**config.mk**
```make
export PLATFORM = asap7
export DESIGN_NAME = reg_file_wb
export DESIGN_NICKNAME = d
export VERILOG_FILES = /design/src/rtl/reg_file_wb_pkg.sv /design/src/rtl/reg_scoreboard.sv /design/src/rtl/reg_file_wb.sv
export SDC_FILE = /design/constraint.sdc
export NUM_CORES = 1
export LEC_CHECK = 0
export BUFFER_PORTS_ARGS = -buffer_cell BUFx3_ASAP7_75t_R
export CAP_MARGIN = 10
export CORE_MARGIN = 1.2
export CORE_UTILIZATION = 50
export CORNER = BC
export CTS_CLUSTER_DIAMETER = 25
export DETAILED_ROUTE_END_ITERATION = 10
export PLACE_DENSITY_LB_ADDON = 0.1
export SYNTH_ARGS = -nofsm -noshare
export SYNTH_HDL_FRONTEND = slang
export SYNTH_SLANG_ARGS = --single-unit
export TNS_END_PERCENT = 50
```
**constraint.sdc**
```tcl
# times in ps, capacitances in fF
create_clock -name clk -period 450 [get_ports clk]
set_input_delay 45 -clock clk [delete_from_list [all_inputs] [get_ports clk]]
set_output_delay 45 -clock clk [all_outputs]
set_load 2 [all_outputs]
```
**src/rtl/reg_file_wb_pkg.sv**
```systemverilog
// Shared CPU constants and types for the register file / scoreboard slice.
//   NUM_REGS, DATA_W, ADDR_W : register file geometry
//   CNT_W                    : width of the busy-register count
//   popcount()               : number of set bits in a busy vector
package reg_file_wb_pkg;

   localparam int unsigned NUM_REGS = 16;
   localparam int unsigned DATA_W   = 16;
   localparam int unsigned ADDR_W   = 4;
   localparam int unsigned CNT_W    = 5;

   typedef logic [ADDR_W-1:0] reg_idx_t;
   typedef logic [DATA_W-1:0] reg_data_t;

   // Write-back request as seen by the register file.
   typedef struct packed {
      logic      en;
      reg_idx_t  idx;
      reg_data_t data;
   } wb_req_t;

   function automatic logic [CNT_W-1:0] popcount(input logic [NUM_REGS-1:0] v);
      logic [CNT_W-1:0] cnt;
      cnt = '0;
      for (int unsigned i = 0; i < NUM_REGS; i++) begin
         cnt = cnt + CNT_W'(v[i]);
      end
      return cnt;
   endfunction

endpackage

```
**src/rtl/reg_scoreboard.sv**
```systemverilog
// Busy-register scoreboard: tracks registers with an outstanding producer,
// flags read-after-write and write-after-write hazards, counts busy entries.
//   clk, reset              : clock, synchronous active-high reset
//   wr_en_i, wr_idx_i       : write-back (clears busy)
//   rd1_idx_i, rd2_idx_i    : operand indices checked for RAW hazards
//   iss_valid_i, iss_dest_i : issuing instruction (sets busy, WAW check)
//   stall_c_o               : combinational hazard flag for this cycle
//   pending_o               : registered popcount of the registered busy vector
module reg_scoreboard
   import reg_file_wb_pkg::*;
(
   input  logic             clk,
   input  logic             reset,
   input  logic             wr_en_i,
   input  reg_idx_t         wr_idx_i,
   input  reg_idx_t         rd1_idx_i,
   input  reg_idx_t         rd2_idx_i,
   input  logic             iss_valid_i,
   input  reg_idx_t         iss_dest_i,
   output logic             stall_c_o,
   output logic [CNT_W-1:0] pending_o
);

   logic [NUM_REGS-1:0] busy_q, busy_d;
   logic [CNT_W-1:0]    pending_q, pending_d;
   logic                wr_hit, haz1, haz2, waw, issue_set;

   // Hazard detection and next busy state.
   always_comb begin
      wr_hit    = wr_en_i && (wr_idx_i != '0);
      // A same-cycle write to the register resolves the hazard via bypass.
      haz1      = (rd1_idx_i != '0) && busy_q[rd1_idx_i] &&
                  !(wr_hit && (wr_idx_i == rd1_idx_i));
      haz2      = (rd2_idx_i != '0) && busy_q[rd2_idx_i] &&
                  !(wr_hit && (wr_idx_i == rd2_idx_i));
      waw       = iss_valid_i && (iss_dest_i != '0) && busy_q[iss_dest_i] &&
                  !(wr_hit && (wr_idx_i == iss_dest_i));
      stall_c_o = haz1 || haz2 || waw;
      issue_set = iss_valid_i && (iss_dest_i != '0) && !stall_c_o;

      busy_d = busy_q;
      if (wr_hit) begin
         busy_d[wr_idx_i] = 1'b0;
      end
      // Applied after the clear so a new producer wins over a retiring one.
      if (issue_set) begin
         busy_d[iss_dest_i] = 1'b1;
      end
      busy_d[0] = 1'b0;

      // Count lags the busy vector by one cycle.
      pending_d = popcount(busy_q);
   end

   // State registers.
   always_ff @(posedge clk) begin
      if (reset) begin
         busy_q    <= '0;
         pending_q <= '0;
      end else begin
         busy_q    <= busy_d;
         pending_q <= pending_d;
      end
   end

   assign pending_o = pending_q;

endmodule

```
**src/rtl/reg_file_wb.sv**
```systemverilog
// 16 x 16-bit register file with write-back bypass and a busy scoreboard.
//   clk, reset                       : clock, synchronous active-high reset
//   regWrite, writeReg, regWriteData : write-back port
//   readReg1/2 -> reg1Data/reg2Data  : combinational read ports (R0 reads 0)
//   issueValid, issueDest            : issuing instruction with deferred result
//   stall                            : operand or destination hazard this cycle
//   pendingCount                     : registered count of busy registers
module reg_file_wb
   import reg_file_wb_pkg::*;
(
   input  logic              clk,
   input  logic              reset,
   input  logic              regWrite,
   input  logic [ADDR_W-1:0] writeReg,
   input  logic [DATA_W-1:0] regWriteData,
   input  logic [ADDR_W-1:0] readReg1,
   input  logic [ADDR_W-1:0] readReg2,
   input  logic              issueValid,
   input  logic [ADDR_W-1:0] issueDest,
   output logic [DATA_W-1:0] reg1Data,
   output logic [DATA_W-1:0] reg2Data,
   output logic              stall,
   output logic [CNT_W-1:0]  pendingCount
);

   reg_data_t regs_q [NUM_REGS];
   reg_data_t regs_d [NUM_REGS];
   wb_req_t   wb;
   logic      wr_hit;

   // Write-back request; writes to R0 are dropped.
   always_comb begin
      wb.en   = regWrite;
      wb.idx  = writeReg;
      wb.data = regWriteData;
      wr_hit  = wb.en && (wb.idx != '0);
   end

   // Next register contents.
   always_comb begin
      regs_d = regs_q;
      if (wr_hit) begin
         regs_d[wb.idx] = wb.data;
      end
   end

   // Register storage.
   always_ff @(posedge clk) begin
      if (reset) begin
         for (int unsigned i = 0; i < NUM_REGS; i++) begin
            regs_q[i] <= '0;
         end
      end else begin
         regs_q <= regs_d;
      end
   end

   // Zero-latency reads with same-cycle write-back bypass.
   always_comb begin
      reg1Data = '0;
      reg2Data = '0;
      if (readReg1 != '0) begin
         reg1Data = (wr_hit && (wb.idx == readReg1)) ? wb.data : regs_q[readReg1];
      end
      if (readReg2 != '0) begin
         reg2Data = (wr_hit && (wb.idx == readReg2)) ? wb.data : regs_q[readReg2];
      end
   end

   reg_scoreboard u_scoreboard (
      .clk         (clk),
      .reset       (reset),
      .wr_en_i     (regWrite),
      .wr_idx_i    (writeReg),
      .rd1_idx_i   (readReg1),
      .rd2_idx_i   (readReg2),
      .iss_valid_i (issueValid),
      .iss_dest_i  (issueDest),
      .stall_c_o   (stall),
      .pending_o   (pendingCount)
   );

endmodule
```
==> insert_results.sql <==
INSERT INTO impl_metrics (metric_group, metric, value, unit) VALUES
('setup_path', 'worst_r2r_endpoint', 'u_scoreboard.pending_o[2]', ''),
('timing', 'fmax', '2550', 'MHz'),
('clock_network', 'max-clock-path-buffers', '3', ''),
('drt', 'avgRoutedWirePerCell', '3.43', 'µm'),
('clock_network', 'cts_resized', '0', ''),
('timing', 'max-slew-margin-rel', '45.0', '%'),
('pwr', 'power.density', '8220', 'nW/µm²'),
('global_route', 'groute.usage.overall', '14.1', '%'),
('synthesis', 'syn_area_per_cell', '0.117', 'µm²'),
('timing', 'rsz0062_at_grt', 'no', ''),
('global_route', 'globalRoute.totalOverflow', '0', ''),
('die', 'die_area', '587', 'µm²'),
('timing', 'timing.final.max_slew_violations', '0', ''),
('drt', 'vias', '19934', ''),
('finish', 'antenna_cell_count', '0', ''),
('setup_path', 'worstSetupStartpointType', 'flop', ''),
('drt', 'detail_route.wirelength.m2', '2700', 'µm'),
('finish', 'nets', '1987', ''),
('finish', 'multi_input_area', '138', 'µm²'),
('place', 'post-place-ws', '55.3', 'ps'),
('clock_network', 'cts_tree', 'done', ''),
('status', 'status', 'completed', ''),
('synthesis', 'sequential_area_share_after_synthesis', '31.7', '%'),
('timing', 'final-hold-violation-count', '0', ''),
('clock_network', 'worst_skew_pair.late_latency', '66', 'ps'),
('clock_network', 'clock_tree.root_cell', 'BUFx8_ASAP7_75t_R', ''),
('drt', 'finalWirelength', '7230', 'µm'),
('setup_path', 'endpoint_kind', 'flop', ''),
('setup_path', 'r2r_cells', '14', ''),
('die', 'die_x', '24.2', 'µm'),
('die', 'initial_utilization', '50.7', '%'),
('synthesis', 'cells_after_synth', '2028', ''),
('setup_path', 'reg2reg_from', 'u_scoreboard.busy_q[10]', ''),
('setup_path', 'worstSetupEndpoint', 'u_scoreboard.pending_o[2]', ''),
('global_route', 'grt_start_max_net_pins', '90', ''),
('finish', 'flow.area_growth_from_synthesis', '1.85', '%'),
('timing', 'final.setup.worst_slack', '57.8', 'ps'),
('timing', 'layout_worst_path_cycle_share', '87.2', '%'),
('worst_hold_path', 'hold_path.class', 'primary input to flop', ''),
('setup_path', 'arrival', '452', 'ps'),
('drt', 'drt_iter0_markers', '642', ''),
('finish', 'number_of_filler_instances_in_the_final_layout', '2512', ''),
('timing', 'final_worst_path_period_need', '392', 'ps'),
('timing', 'worst-slew-pin-transition', '176', 'ps'),
('finish', 'post_route_cells_drive_above_1_share', '34.2', '%'),
('pwr', 'static_leakage', '169', 'nW'),
('setup_path', 'cp_data_required_time', '510', 'ps'),
('synthesis', 'ys_ff_latch', '259', ''),
('drt', 'route.detailed.vias_per_inst', '9.45', ''),
('global_route', 'grt_pass1_wl', '10300', 'µm'),
('timing', 'setup_total_negative_slack', '0', 'ps'),
('synthesis', 'synthesis.yosys.warnings', '1', ''),
('clock_network', 'cts-buffers-inserted', '16', ''),
('die', 'die_height', '24.2', 'µm'),
('clock_network', 'h-tree-depth', '1', ''),
('flow_run', 'drv_cap', '0', ''),
('die', 'number_of_i_o_pins', '74', ''),
('drt', 'wl_m4', '943', 'µm'),
('pwr', 'vdd_drop_max', '6010', 'µV'),
('drt', 'post-route-drc-count', '0', ''),
('die', 'core_area', '470', 'µm²'),
('place', 'globalplace.congestion', '0.595', ''),
('place', 'hpwl', '4160', 'µm'),
('drt', 'drt_first_pass_iters', '4', ''),
('timing', 'finalClockSkew', '3.79', 'ps'),
('synthesis', 'netlist_area_pre_place', '238', 'µm²'),
('place', 'place.port_buffers', '72', ''),
('die', 'core.rowCount', '80', ''),
('finish', 'final_cell_count_no_fill', '2109', ''),
('global_route', 'vias_in_the_first_global_route', '16800', ''),
('synthesis', 'net_count_after_synthesis', '2074', ''),
('drt', 'wl_m3', '3430', 'µm'),
('place', 'placed_cells_incl_taps', '2082', ''),
('clock_network', 'cts.clk_slew.worst_paths', '15', 'ps'),
('synthesis', 'synth.distinct_cells', '29', ''),
('pwr', 'power.total', '2.00', 'mW'),
('setup_path', 'critical_path.max_fanout', '5', ''),
('setup_path', 'ff2ff_setup_slack', '58', 'ps'),
('finish', 'regArea', '75.5', 'µm²'),
('setup_path', 'worst-setup-path-type', 'flop to flop', ''),
('drt', 'antenna_violating_nets_left', '0', ''),
('clock_network', 'clock-sinks', '259', ''),
('setup_path', 'crit_start', 'u_scoreboard.busy_q[10]', ''),
('timing', 'final_setup_violation_count', '0', '');
## routing by layer
layer  up-vias  global-route usage, %
M7           -                      0
M2       11196                   34.9
M6           0                      0
M5           2                   1.95
M4         134                   3.39
M3        1612                   28.3
M1        6990                      -
## cell type report
class	count	share of cell area, %
Multi-Input combinational cell	1359	56.8
Clock buffer	26	2.43
Sequential cell	259	31.1
Inverter	191	3.46
Timing Repair Buffer	113	4.25
Tap cell	160	1.92
Tie cell	1	0.0180
## logic make-up (layout without fill, tap and decap cells)
| group | Yosys count | after routing | synth area share [%] |
|---|---|---|---|
| AO/OA/AOI/OAI | 781 | 781 | 35.5 |
| XOR/XNOR | 14 | 14 | 0.943 |
| adder cells (fa/ha/maj) | 12 | 12 | 0.967 |
| buffers and inverters | 409 | 330 | 10.4 |
| flip-flops | 259 | 259 | 31.7 |
| other | 1 | 1 | 0.0184 |
| AND/OR/NAND/NOR | 552 | 552 | 20.4 |
## worst max-delay path: stages, from the launching register on
cell	delay, ps
DFFHQNx1_ASAP7_75t_R	53
FAx1_ASAP7_75t_R	46
INVx1_ASAP7_75t_R	16
FAx1_ASAP7_75t_R	40
INVx1_ASAP7_75t_R	13
FAx1_ASAP7_75t_R	36
INVx1_ASAP7_75t_R	14
FAx1_ASAP7_75t_R	30
INVx1_ASAP7_75t_R	13
FAx1_ASAP7_75t_R	18
INVx1_ASAP7_75t_R	20
FAx1_ASAP7_75t_R	21
XNOR2x2_ASAP7_75t_R	30
XNOR2x2_ASAP7_75t_R	20
AND2x2_ASAP7_75t_R	14
## power breakdown
part / switching (mW) / internal (mW) / leakage (nW) / total (mW)
registers: 0.0146 / 0.896 / 42.6 / 0.910
clock network: 0.323 / 0.352 / 5.63 / 0.675
logic: 0.220 / 0.190 / 120 / 0.411
total: 0.558 / 1.44 / 169 / 2.00
## flip-flops by register name, indices dropped and copies added, names as in the netlist
name and cells:
regs_q 240, u_scoreboard.busy_q 15, u_scoreboard.pending_o 4
## placed cells by master, fill, tap and decap left out
master	count
OA211x2_ASAP7_75t_R	455
NAND2x1_ASAP7_75t_R	322
DFFHQNx1_ASAP7_75t_R	259
AO21x1_ASAP7_75t_R	241
INVx1_ASAP7_75t_R	189
BUFx3_ASAP7_75t_R	103
OR3x1_ASAP7_75t_R	96
AND3x1_ASAP7_75t_R	57
NOR2x1_ASAP7_75t_R	35
OA21x2_ASAP7_75t_R	30
AO221x1_ASAP7_75t_R	29
AND2x2_ASAP7_75t_R	18
OAI21x1_ASAP7_75t_R	16
XNOR2x2_ASAP7_75t_R	14
BUFx16f_ASAP7_75t_R	14
OR4x1_ASAP7_75t_R	13
FAx1_ASAP7_75t_R	10
AOI21x1_ASAP7_75t_R	8
BUFx6f_ASAP7_75t_R	7
BUFx2_ASAP7_75t_R	5
BUFx4f_ASAP7_75t_R	5
AND4x1_ASAP7_75t_R	4
OR5x1_ASAP7_75t_R	3
BUFx8_ASAP7_75t_R	3
OA33x2_ASAP7_75t_R	2
OR2x2_ASAP7_75t_R	2
MAJx2_ASAP7_75t_R	2
OR5x2_ASAP7_75t_R	2
BUFx4_ASAP7_75t_R	2
INVx2_ASAP7_75t_R	1
INVx3_ASAP7_75t_R	1
TIELOx1_ASAP7_75t_R	1
## synth_stat cells
library cell          number  area [µm²]
AND2x2_ASAP7_75t_R        18        1.57
INVx2_ASAP7_75t_R          1      0.0583
AO221x1_ASAP7_75t_R       29        4.23
XNOR2x2_ASAP7_75t_R       14        2.25
OR2x2_ASAP7_75t_R          2       0.175
MAJx2_ASAP7_75t_R          2       0.262
BUFx6f_ASAP7_75t_R         3       0.437
OA33x2_ASAP7_75t_R         2       0.292
OR5x1_ASAP7_75t_R          3       0.350
BUFx3_ASAP7_75t_R          4       0.350
NOR2x1_ASAP7_75t_R        35        3.06
OA211x2_ASAP7_75t_R      455        53.1
BUFx2_ASAP7_75t_R        207        15.1
OA21x2_ASAP7_75t_R        30        3.06
AND4x1_ASAP7_75t_R         4       0.408
AOI21x1_ASAP7_75t_R        8       0.933
BUFx4f_ASAP7_75t_R         3       0.350
NAND2x1_ASAP7_75t_R      322        28.2
DFFHQNx1_ASAP7_75t_R     259        75.5
AO21x1_ASAP7_75t_R       241        21.1
OR3x1_ASAP7_75t_R         96        8.40
OR4x1_ASAP7_75t_R         13        1.33
TIELOx1_ASAP7_75t_R        1      0.0437
INVx1_ASAP7_75t_R        190        8.31
OR5x2_ASAP7_75t_R          2       0.262
OAI21x1_ASAP7_75t_R       16        1.87
FAx1_ASAP7_75t_R          10        2.04
AND3x1_ASAP7_75t_R        57        4.99
BUFx12f_ASAP7_75t_R        1       0.262
## repair_timing
item	CTS	global route
setup buffers	0	0
endpoints found under the hold margin	7	0
hold buffers	1	0
## worst min-delay path by stage
stage	start	end	slack (ps)	cells after the start
2_1_floorplan	u_scoreboard.busy_q[2]	u_scoreboard.busy_q[2]	42	2
3_3_place_gp	u_scoreboard.busy_q[2]	u_scoreboard.busy_q[2]	43	2
3_5_place_dp	u_scoreboard.busy_q[2]	u_scoreboard.busy_q[2]	44	2
4_1_cts	issueDest[2]	u_scoreboard.busy_q[3]	4	3
5_1_grt	issueDest[2]	u_scoreboard.busy_q[10]	5	3
6_report	issueDest[2]	u_scoreboard.busy_q[10]	6	3
## per-stage QoR
step                hold slack [ps]  area [µm²]  util [%]
CTS                            4.47         243      51.6
global route                   4.93         243      51.6
floorplan                      41.8         238         -
global placement               43.2         237      50.3
detailed placement             44.0         237      50.3
finish                         6.49         243      51.6
No activity file was read; power rests on OpenSTA's default activity.
